## config.mk

```make
export PLATFORM = asap7
export DESIGN_NAME = brr_ram_arbiter
export DESIGN_NICKNAME = d
export VERILOG_FILES = /design/src/rtl/brr_ram_arbiter.sv
export SDC_FILE = /design/constraint.sdc
export NUM_CORES = 1
export LEC_CHECK = 0
export BUFFER_PORTS_ARGS = -buffer_cell BUFx2_ASAP7_75t_R
export CORE_ASPECT_RATIO = 0.75
export CORE_MARGIN = 1
export CORE_UTILIZATION = 36
export CORNER = WC
export DETAILED_ROUTE_END_ITERATION = 12
export PLACE_DENSITY = 0.62
export SYNTH_ARGS = -nofsm -noshare
export SYNTH_HDL_FRONTEND = slang
export SYNTH_SLANG_ARGS = --single-unit
```

## constraint.sdc

```tcl
# times in ps, capacitances in fF
create_clock -name clock -period 1575 [get_ports clock]
set_input_delay 157.5 -clock clock [delete_from_list [all_inputs] [get_ports clock]]
set_output_delay 157.5 -clock clock [all_outputs]
set_load 1 [all_outputs]
```

## src/rtl/brr_ram_arbiter.sv

```systemverilog
// Audio RAM port arbiter: CPU plus NUM_VOICES BRR voices, one access per cycle,
// reads tagged through the two-stage RAM return path back to their requester.

module brr_voice_slot (
  input  logic clock,
  input  logic reset,
  input  logic grant_set,
  input  logic ret_hit,
  output logic grant,
  output logic data_valid
);
  always_ff @(posedge clock) begin
    if (reset) begin
      grant      <= 1'b0;
      data_valid <= 1'b0;
    end else begin
      grant      <= grant_set;
      data_valid <= ret_hit;
    end
  end
endmodule

module brr_ram_arbiter #(
  parameter int NUM_VOICES     = 8,
  parameter int ADDR_WIDTH     = 16,
  parameter int MAX_CPU_STREAK = 4
) (
  input  logic                             clock,
  input  logic                             reset,
  input  logic [NUM_VOICES-1:0]            voice_req,
  input  logic [NUM_VOICES*ADDR_WIDTH-1:0] voice_addr,
  output logic [NUM_VOICES-1:0]            voice_grant,
  output logic [NUM_VOICES-1:0]            voice_data_valid,
  input  logic                             cpu_req,
  input  logic                             cpu_we,
  input  logic [ADDR_WIDTH-1:0]            cpu_addr,
  input  logic [7:0]                       cpu_wdata,
  output logic                             cpu_grant,
  output logic                             cpu_data_valid,
  output logic [7:0]                       read_data,
  output logic [ADDR_WIDTH-1:0]            ram_address,
  output logic                             ram_read_request,
  output logic                             ram_write_request,
  output logic [7:0]                       ram_wdata,
  input  logic [7:0]                       ram_data
);
  localparam int IW = (NUM_VOICES > 1) ? $clog2(NUM_VOICES) : 1;
  localparam int SW = $clog2(MAX_CPU_STREAK + 1);
  localparam logic [SW-1:0] STREAK_MAX = SW'(MAX_CPU_STREAK);

  typedef struct packed {
    logic          is_cpu;
    logic [IW-1:0] voice;
  } tag_t;

  logic [IW-1:0]         rr_pointer;
  logic [SW-1:0]         cpu_streak;
  logic [2:1]            vld_pipe;
  tag_t                  tag_s1, tag_s2;

  logic                  any_voice, cpu_win, voice_found, voice_win;
  logic [IW-1:0]         scan_idx, win_idx;
  logic [ADDR_WIDTH-1:0] win_addr;
  logic [NUM_VOICES-1:0] grant_set, ret_hit;

  // Round-robin scan starting at rr_pointer; power-of-two count lets the index wrap naturally.
  always_comb begin
    any_voice   = |voice_req;
    cpu_win     = cpu_req && (!any_voice || (cpu_streak < STREAK_MAX));
    voice_found = 1'b0;
    win_idx     = '0;
    scan_idx    = '0;
    for (int i = 0; i < NUM_VOICES; i++) begin
      scan_idx = rr_pointer + IW'(i);
      if (!voice_found && voice_req[scan_idx]) begin
        voice_found = 1'b1;
        win_idx     = scan_idx;
      end
    end
    win_addr  = voice_addr[win_idx*ADDR_WIDTH +: ADDR_WIDTH];
    voice_win = voice_found && !cpu_win;
  end

  always_ff @(posedge clock) begin
    if (reset) begin
      rr_pointer        <= '0;
      cpu_streak        <= '0;
      vld_pipe          <= '0;
      tag_s1            <= '0;
      tag_s2            <= '0;
      cpu_grant         <= 1'b0;
      cpu_data_valid    <= 1'b0;
      read_data         <= '0;
      ram_address       <= '0;
      ram_read_request  <= 1'b0;
      ram_write_request <= 1'b0;
      ram_wdata         <= '0;
    end else begin
      cpu_grant         <= 1'b0;
      ram_read_request  <= 1'b0;
      ram_write_request <= 1'b0;
      vld_pipe[1]       <= 1'b0;
      if (cpu_win) begin
        cpu_grant         <= 1'b1;
        ram_address       <= cpu_addr;
        ram_read_request  <= !cpu_we;
        ram_write_request <= cpu_we;
        if (cpu_we) ram_wdata <= cpu_wdata;
        vld_pipe[1]       <= !cpu_we;
        tag_s1            <= '{is_cpu: 1'b1, voice: '0};
        if (!any_voice)                    cpu_streak <= '0;
        else if (cpu_streak != STREAK_MAX) cpu_streak <= cpu_streak + 1'b1;
      end else if (voice_win) begin
        ram_address      <= win_addr;
        ram_read_request <= 1'b1;
        vld_pipe[1]      <= 1'b1;
        tag_s1           <= '{is_cpu: 1'b0, voice: win_idx};
        rr_pointer       <= win_idx + 1'b1;
        cpu_streak       <= '0;
      end
      // RAM samples at the next edge; its data is captured one edge after that.
      vld_pipe[2]    <= vld_pipe[1];
      tag_s2         <= tag_s1;
      cpu_data_valid <= vld_pipe[2] && tag_s2.is_cpu;
      if (vld_pipe[2]) read_data <= ram_data;
    end
  end

  for (genvar g = 0; g < NUM_VOICES; g++) begin : g_voice
    assign grant_set[g] = voice_win && (win_idx == IW'(g));
    assign ret_hit[g]   = vld_pipe[2] && !tag_s2.is_cpu && (tag_s2.voice == IW'(g));
    brr_voice_slot u_slot (
      .clock      (clock),
      .reset      (reset),
      .grant_set  (grant_set[g]),
      .ret_hit    (ret_hit[g]),
      .grant      (voice_grant[g]),
      .data_valid (voice_data_valid[g])
    );
  end
endmodule

```

==> impl_metrics.json, run 1 <==
{
  "outcome": "finished clean",
  "clk_latency_ps": 93,
  "drc_errors": 0,
  "synth-main-ff-cell": "DFFHQNx1",
  "io_buffer_count": 223,
  "fmax_mhz": 1050,
  "setup_viol": 0,
  "drive_gt1_frac": 0.499,
  "ys_warn_count": 1,
  "skew_ps": 6.48,
  "cp-end-kind": "flop",
  "synth_compound_area_frac": 0.409,
  "path_cells": "BUFx2 -> INVx1 -> OA211x2 -> OR3x1 -> AO21x1 -> OR4x1 -> AND4x1 -> BUFx2 -> NAND2x1 -> BUFx2 -> AO21x1 -> AO211x2 -> AO31x2",
  "io_pins": 224,
  "synth_comb_area_leader": "compound AO/OA/AOI/OAI gates",
  "wl_mm": 2.18,
  "p_total_uw": 384,
  "ant_nets": 0,
  "cts_tree": "built",
  "synthAdderAreaFrac": 0,
  "synth_xor_area_frac": 0.0142,
  "finalNonFillerCells": 896,
  "gp_congestion": 0.615,
  "cp_common_cell": "BUFx2",
  "cts_hold_buf": 0,
  "final_max_slew_viol_count": 0,
  "synth_nets": 811,
  "cts_setup_buffers": 0,
  "grt_remaining_overflow": 0,
  "h-tree-depth": 3,
  "synthArstFlopShare": 0,
  "initial_core_util": 0.364,
  "fp.dieArea_um2": 283,
  "min_path_type": "reg -> reg",
  "rows": 47,
  "synth_top_area_share": 0.248,
  "clk_pin_slew_ps": 37,
  "synthSimpleGateAreaFrac": 0.205,
  "relSlewSlack": 0.180,
  "cts_buffers": 9,
  "clkSinkCount": 67,
  "fin_crit_sh": 0.604,
  "worst-path-buf-inv": 4,
  "syn_inst": 639,
  "n_antenna_cell": 0,
  "hpwlAfterDp_mm": 1.69,
  "leakage_uw": 1.05,
  "crit_arrival_ps": 1025,
  "synth_area_leaders": "DFFHQNx1 (25%), AO211x2 (8.9%), AND3x1 (6.8%)",
  "area_growth_pct": 19.8,
  "startpoint_type": "flop",
  "max_slew.worst_pin.slew_ps": 262,
  "critical-path-top-delay-family": "buffers and inverters",
  "grt_pass1_vias": 6111,
  "netlist_area_um2": 78.9,
  "cts_resized": 0,
  "finalHoldViolCount": 0,
  "nets": 969,
  "synth_seq_cells": 67,
  "rsz0062_at_grt": "no",
  "vias_per_cell": 7.48,
  "maxCapViolations": 0,
  "fin_tns_setup_ps": 0,
  "synth_seq_area_share": 0.248,
  "worst-path-max-fanout": 28,
  "worst_ep_required_time_ps": 1649,
  "cpPeakStageDelay_ps": 99,
  "wl_per_cell_um": 2.43,
  "core_area_um2": 217,
  "vias": 6702,
  "cts-root-buf": "BUFx4",
  "dr.pass1.iters": 4,
  "synth_top_area_cell": "DFFHQNx1",
  "synth_cell_types": 34,
  "syn_avg_cell_area_um2": 0.123,
  "grt_pass1_wl_mm": 3.26,
  "slowest_stage": "OA211x2",
  "layout_min_cycle_time_ps": 952,
  "grt_max_degree": 43,
  "dr.first_iter.drc_count": 170,
  "power.density_nw_per_um2": 4060,
  "dp_cells": 880,
  "dieHeight_um": 14.8,
  "critPathKind": "reg -> reg",
  "peakVddDrop_mv": 1.41,
  "rrSetupSlack_ps": 623,
  "grt_use_total": 0.0910,
  "die_x_um": 19.1,
  "clockBufferDepth": 2
}
==> layout by cell type (no fill, tap or decap), drive strengths merged <==
master,count
AO211,30
NAND3,2
NAND2,23
AO221,5
DFFHQN,67
NOR3,4
AO22,25
AND3,61
AND2,19
AOI211,5
AOI221,2
AO31,16
BUF,244
AOI21,2
XNOR2,6
AND4,8
AOI22,4
INV,75
OR2,13
OR4,5
OR3,23
OA31,6
OA211,35
AO33,1
OA21,22
NOR2,18
XOR2,1
AO21,58
AO32,17
OAI21,5
==> sequential cells by signal (all words and copies together) (netlist names) <==
name / cells
cpu_data_valid: 1
cpu_grant: 1
cpu_streak: 3
g_voice.u_slot.data_valid: 8
g_voice.u_slot.grant: 8
ram_address: 16
ram_wdata: 8
ram_write_request: 1
read_data: 8
rr_pointer: 3
tag_s1: 4
tag_s2: 4
vld_pipe: 2
==> cells in the mapped netlist (5+ instances only) <==
cell type and instances:
AO21x1 58, OR2x2 13, AOI211x1 5, BUFx6f 5, OA21x2 22, AO31x2 16, OR4x1 5, AND4x1 8
DFFHQNx1 67, OR3x1 23, BUFx3 10, BUFx2 70, AO211x2 30, AO221x1 5, INVx1 70, OA31x2 6
AO32x1 17, AO22x1 25, XNOR2x2 6, NOR2x1 18, OA211x2 35, OAI21x1 5, AND3x1 61, NAND2x1 23
AND2x2 17
==> per-stage QoR <==
step / hold slack (ps) / setup WS [ps] / instance area, um^2 / utilization
5_1_grt: 79.3 / 593 / 94.5 / 0.436
3_3_place_gp: 75.5 / 640 / 91.9 / 0.424
3_5_place_dp: 76.1 / 633 / 91.9 / 0.424
2_1_floorplan: 73.0 / 896 / 78.9 / -
4_1_cts: 77.1 / 633 / 94.5 / 0.436
6_report: 77.1 / 623 / 94.5 / 0.436
==> power by group <==
part	internal (uW)	switching, uW
Clock	24.1	16.1
Sequential	53.8	5.31
Combinational	138	146
Total	216	167
==> layer usage <==
metal	vias up	global-route usage	routed length (um)
M2	3437	0.217	880
M6	0	0	0
M7	-	0	0
M4	138	0.0435	300
M5	0	0.0336	126
M1	2601	-	-
M3	526	0.155	874
==> final cells by class <==
class                           instances  area, um^2
Inverter                               71        3.15
Timing Repair Buffer                  232        16.9
Clock buffer                           12        2.23
Tap cell                               94        2.74
Clock inverter                          4       0.379
Fill cell                            1100         122
Sequential cell                        67        19.6
Multi-Input combinational cell        416        49.5
==> worst paths after layout <==
kind         cells past startpoint         endpoint           from
max                             13  ram_address[13]  rr_pointer[0]
min                              1        tag_s2[3]      tag_s1[3]
max reg2reg                     13  ram_address[13]  rr_pointer[0]
min reg2reg                      1        tag_s2[3]      tag_s1[3]
==> cells by family (layout without fill, tap and decap cells) <==
family	Yosys count	count (layout)
compound gates	233	233
simple gates	176	176
buf+inv	156	319
flops	67	67
xor+xnor	7	7
(Power assumes the default switching activity.)
==> inputs of run 2 (changes only) <==
--- a/config.mk
+++ b/config.mk
@@ -11,7 +11,7 @@
 export CORE_UTILIZATION = 36
 export CORNER = WC
 export DETAILED_ROUTE_END_ITERATION = 12
-export PLACE_DENSITY = 0.62
+export PLACE_DENSITY = 0.64
 export SYNTH_ARGS = -nofsm -noshare
 export SYNTH_HDL_FRONTEND = slang
 export SYNTH_SLANG_ARGS = --single-unit
==> constraint.sdc (replaced) <==
# times in ps, capacitances in fF
create_clock -name clock -period 820 [get_ports clock]
set_input_delay 82 -clock clock [delete_from_list [all_inputs] [get_ports clock]]
set_output_delay 82 -clock clock [all_outputs]
set_load 1 [all_outputs]
==> run 2 against run 1 <==
Against the previous run: combinational power grew 99%; total power increased by 92%; maximum frequency is 23% higher; critical path depth fell by 2; clock skew shrank 0.14 ps; register-to-register slack worse by 580 ps; critical endpoint is now ram_address[15]; via count fell by 0.72%; first-iteration DRC count unchanged; cell area increased by 1.7%.
==> impl_metrics.json, run 2 (same netlist as run 1, synthesis figures left out) <==
{
  "outcome": "finished clean",
  "rsz0062_at_grt": "no",
  "dr.pass1.iters": 4,
  "initial_core_util": 0.364,
  "final_max_slew_viol_count": 0,
  "cts_buffers": 9,
  "drc_errors": 0,
  "dieHeight_um": 14.8,
  "wl_mm": 2.14,
  "clk_pin_slew_ps": 38,
  "io_pins": 224,
  "worstSetupEndpoint": "ram_address[15]",
  "gp_congestion": 0.597,
  "wl_m2_um": 884,
  "m4_length_um": 270,
  "hpwlAfterDp_mm": 1.71,
  "clk_latency_ps": 93,
  "reg2reg_to": "ram_address[15]",
  "clkSinkCount": 67,
  "setup_viol": 0,
  "leakage_uw": 1.08,
  "rows": 47,
  "fin_tns_setup_ps": 0,
  "finalHoldViolCount": 0,
  "critPathLaunch": "rr_pointer[0]",
  "dp_slack_ps": 27.3,
  "grt_pass1_vias": 6064,
  "most-common-layout-cells": "BUFx2 (248), INVx1 (69), DFFHQNx1 (66), AND3x1 (61), AO21x1 (58)",
  "critPathKind": "reg -> reg",
  "p_clk_frac": 0.084,
  "fin_crit_sh": 0.945,
  "grt_use_total": 0.0900,
  "timing.final.ws_setup_ps": 45.5,
  "largest_register_ffs": 16,
  "h-tree-depth": 3,
  "largest_register": "ram_address",
  "final_common_cell": "BUFx2",
  "wl_per_cell_um": 2.33,
  "wl_m3_um": 863,
  "peakVddDrop_mv": 2.13,
  "rrSetupSlack_ps": 45,
  "vias": 6654,
  "comb_power_share": 0.765,
  "n_antenna_cell": 0,
  "ant_nets": 0,
  "vias_per_cell": 7.23,
  "grt_remaining_overflow": 0,
  "nets": 993,
  "maxCapViolations": 0,
  "power.internal_uw": 409,
  "io_buffer_count": 223,
  "reg2reg_from": "rr_pointer[0]",
  "fmax_mhz": 1290,
  "cp-end-kind": "flop",
  "grt_max_degree": 43,
  "startpoint_type": "flop",
  "worst-path-max-fanout": 24,
  "worst_ep_required_time_ps": 893,
  "place_area_um2": 93.3,
  "cts_hold_buf": 0,
  "fill_cells": 1103,
  "switching_share": 0.445,
  "dr.first_iter.drc_count": 170,
  "cts_tree": "built",
  "cts_resized": 0,
  "core_area_um2": 217,
  "cts-root-buf": "BUFx4",
  "post-route-util": 0.444,
  "relSlewSlack": 0.371,
  "fp.dieArea_um2": 283,
  "switching_power_uw": 328,
  "drive_gt1_frac": 0.513,
  "clockBufferDepth": 2,
  "seqPwrFrac": 0.151,
  "reg2reg_depth": 11,
  "p_total_uw": 739,
  "max_slew.worst_pin.slew_ps": 201,
  "die_x_um": 19.1,
  "min_path_type": "in -> reg",
  "cts_setup_buffers": 0,
  "stdcell_area_um2": 96.1,
  "grt_pass1_wl_mm": 3.25,
  "skew_ps": 6.34,
  "area_growth_pct": 21.8,
  "crit_arrival_ps": 848,
  "power.density_nw_per_um2": 7690,
  "layout_min_cycle_time_ps": 775
}
-- run 2: cell count changes in the layout (fill, tap and decap cells not counted), sizes merged --
cell,change
CKINVDC,+1
BUF,+22
INV,+1
-- run 2: layout make-up --
class | count | area, um^2 | area share
multi-input cells | 416 | 49.5 | 0.515
inverters | 71 | 3.15 | 0.0328
well taps | 94 | 2.74 | 0.0285
clock buffers | 10 | 1.36 | 0.0141
repair buffers | 256 | 18.9 | 0.197
clock inverters | 6 | 0.875 | 0.00910
flip-flops and latches | 67 | 19.6 | 0.203
-- run 2: routing by layer --
| layer | track usage | up-vias |
|---|---|---|
| M6 | 0 | 4 |
| M4 | 0.0399 | 125 |
| M7 | 0 | - |
| M2 | 0.220 | 3353 |
| M3 | 0.152 | 519 |
| M1 | - | 2649 |
| M5 | 0.0320 | 4 |
-- run 2: metrics by stage --
| step | instances | hold WS [ps] |
|---|---|---|
| detailed placement | 896 | 76.6 |
| finish | 920 | 29.0 |
| global route | 920 | 22.2 |
| floorplan | 639 | 73.0 |
| CTS | 912 | 23.7 |
| global placement | 896 | 75.8 |
-- run 2: how the worst min path moves through the flow --
stage | start | endpoint | slack (ps) | cells past startpoint
2_1_floorplan | tag_s1[3] | tag_s2[3] | 73 | 1
3_3_place_gp | tag_s1[3] | tag_s2[3] | 76 | 1
3_5_place_dp | tag_s1[3] | tag_s2[3] | 77 | 1
4_1_cts | cpu_req | cpu_grant | 24 | 2
5_1_grt | cpu_req | cpu_grant | 22 | 2
6_report | cpu_req | cpu_grant | 29 | 2
-- run 2: power by group through the flow --
| stage | Combinational [uW] | Sequential [uW] | Clock [uW] |
|---|---|---|---|
| floorplan | 496 | 113 | 0 |
| global placement | 559 | 116 | 0 |
| detailed placement | 558 | 116 | 0 |
| CTS | 559 | 113 | 63.1 |
| global route | 589 | 112 | 65.6 |
| finish | 565 | 111 | 62.0 |
-- run 2: worst max-delay path, stage by stage, from the launching register on --
cell and delay [ps]:
DFFHQNx1 121, INVx1 60, OA211x2 85, NOR3x1 48
AO211x2 59, AO221x1 39, AND4x1 67, BUFx2 86
AND2x2 69, OA31x2 51, AO31x2 37, AO21x1 29
==> inputs of run 3 (changes only) <==
==> config.mk (replaced) <==
export PLATFORM = asap7
export DESIGN_NAME = brr_ram_arbiter
export DESIGN_NICKNAME = d
export VERILOG_FILES = /design/src/rtl/brr_ram_arbiter.sv
export SDC_FILE = /design/constraint.sdc
export NUM_CORES = 1
export LEC_CHECK = 0
export ABC_CLOCK_PERIOD_IN_PS = 820
export CORE_ASPECT_RATIO = 0.75
export CORE_MARGIN = 1
export CORE_UTILIZATION = 55
export CORNER = WC
export DETAILED_ROUTE_END_ITERATION = 12
export DONT_BUFFER_PORTS = 1
export PLACE_DENSITY = 0.76
export SYNTH_ARGS = -nofsm -noshare
export SYNTH_HDL_FRONTEND = slang
export SYNTH_SLANG_ARGS = --single-unit
==> run 3 against run 2 <==
Against the previous run: die area shrank 31%; sequential share of layout area rose by 4.6 points; via count shrank 12%; cell area fell by 19%; largest cell class unchanged; critical path type unchanged; wire length is 11% lower; non-clock buffer count down 237; flip-flop and latch count stayed put; utilization rose by 11 points; register-to-register slack got worse by 18 ps; final cell count fell by 28%; count of clock-buffer cells in the layout rose by 3.
==> impl_metrics.json, run 3 (same netlist as run 1, synthesis figures left out) <==
{
  "outcome": "finished clean",
  "die_x_um": 15.8,
  "rows": 38,
  "grt_max_degree": 43,
  "rsz0062_at_grt": "no",
  "clk_pin_slew_ps": 33,
  "io_buffer_count": 0,
  "fin_crit_sh": 0.966,
  "maxCapViolations": 0,
  "reg2reg_to": "ram_address[15]",
  "core_area_um2": 141,
  "slowest_stage": "BUFx2",
  "initial_core_util": 0.559,
  "startpoint_type": "flop",
  "largest_register_ffs": 16,
  "cts_tree": "built",
  "drive_gt1_frac": 0.317,
  "dp_slack_ps": 40.5,
  "min_path_type": "in -> reg",
  "final_common_cell": "INVx1",
  "holdWs_ps": 3.27,
  "cts-root-buf": "BUFx4",
  "fp.dieArea_um2": 196,
  "drc_errors": 0,
  "ant_nets": 0,
  "area_growth_pct": -0.795,
  "grt_use_total": 0.111,
  "nets": 756,
  "hold_end": "g_voice[1].u_slot.data_valid",
  "final_max_slew_viol_count": 0,
  "largest_register": "ram_address",
  "worst_ep_required_time_ps": 890,
  "clkSinkCount": 67,
  "gp_congestion": 0.578,
  "worst-path-max-fanout": 24,
  "max_slew.worst_pin.slew_ps": 195,
  "dieHeight_um": 12.4,
  "fmax_mhz": 1260,
  "cts_resized": 0,
  "grt_pass1_vias": 5396,
  "dr.first_iter.drc_count": 153,
  "relSlewSlack": 0.389,
  "critPathKind": "reg -> reg",
  "vias_per_cell": 8.80,
  "vias": 5851,
  "reg2reg_from": "rr_pointer[0]",
  "rrSetupSlack_ps": 28,
  "layout_min_cycle_time_ps": 792,
  "clockBufferDepth": 2,
  "clk_latency_ps": 90,
  "finalHoldViolCount": 0,
  "path_cells": "BUFx3 -> OR2x2 -> XNOR2x2 -> NOR3x1 -> AO211x2 -> AO221x1 -> AND4x1 -> BUFx2 -> AND2x2 -> OA31x2 -> AO31x2 -> AO21x1",
  "cts_setup_buffers": 0,
  "finalNonFillerCells": 665,
  "grt_pass1_wl_mm": 2.79,
  "cts_hold_buf": 3,
  "wl_per_cell_um": 2.86,
  "timing.final.ws_setup_ps": 27.6,
  "dp_cells": 646,
  "cts_buffers": 9,
  "hold_start": "reset",
  "reg2reg_depth": 12,
  "cp-end-kind": "flop",
  "h-tree-depth": 3,
  "hold_depth": 2,
  "wl_mm": 1.90,
  "grt_remaining_overflow": 0,
  "dr.pass1.iters": 4,
  "crit_arrival_ps": 862,
  "most-common-layout-cells": "INVx1 (69), DFFHQNx1 (66), AND3x1 (61), AO21x1 (58), OA211x2 (35)",
  "skew_ps": 5.53,
  "hpwlAfterDp_mm": 1.50,
  "fin_tns_setup_ps": 0,
  "setup_viol": 0,
  "io_pins": 224,
  "n_antenna_cell": 0,
  "cpPeakStageDelay_ps": 89
}
-- run 3: through the flow --
stage	area (um^2)	utilization
global placement	75.7	0.536
detailed placement	75.7	0.536
global route	78.3	0.554
finish	78.3	0.554
floorplan	78.9	-
CTS	78.3	0.554
-- run 3: area by class of cell --
cell class,count,area (um^2)
multi-input cells,416,49.5
clock inverters,3,0.262
flip-flops and latches,67,19.6
well taps,76,2.22
repair buffers,19,1.50
inverters,71,3.15
clock buffers,13,2.07
fillers,738,63.0
-- run 3: layer usage --
metal | up-vias | routed length (um) | global-route usage | part of all wire
M7 | - | 0 | 0 | 0
M5 | 2 | 158 | 0.0423 | 0.083
M2 | 2977 | 666 | 0.255 | 0.35
M4 | 147 | 331 | 0.0642 | 0.17
M3 | 550 | 744 | 0.190 | 0.39
M1 | 2175 | - | - | -
M6 | 0 | 0 | 0 | 0
-- run 3: worst max-delay path: cells and delay by family, from the launching register on --
kind | cells | cell delay, ps
xor+xnor | 1 | 61
buf+inv | 2 | 156
flops | 1 | 86
simple gates | 4 | 245
compound gates | 5 | 216
-- run 3: worst max path at each step --
stage	start	end	slack, ps	cells after the start
after floorplan	rr_pointer[2]	ram_address[10]	143	12
after global placement	rr_pointer[0]	ram_address[15]	45	12
after detailed placement	rr_pointer[0]	ram_address[15]	41	12
after CTS	rr_pointer[0]	ram_address[15]	37	12
after global routing	rr_pointer[1]	ram_address[12]	10	11
final	rr_pointer[0]	ram_address[15]	28	12
Power of run 3 is left out: the tool's default activity adds up to more than one toggle a clock period on the data nets, which glitch-free logic cannot reach.
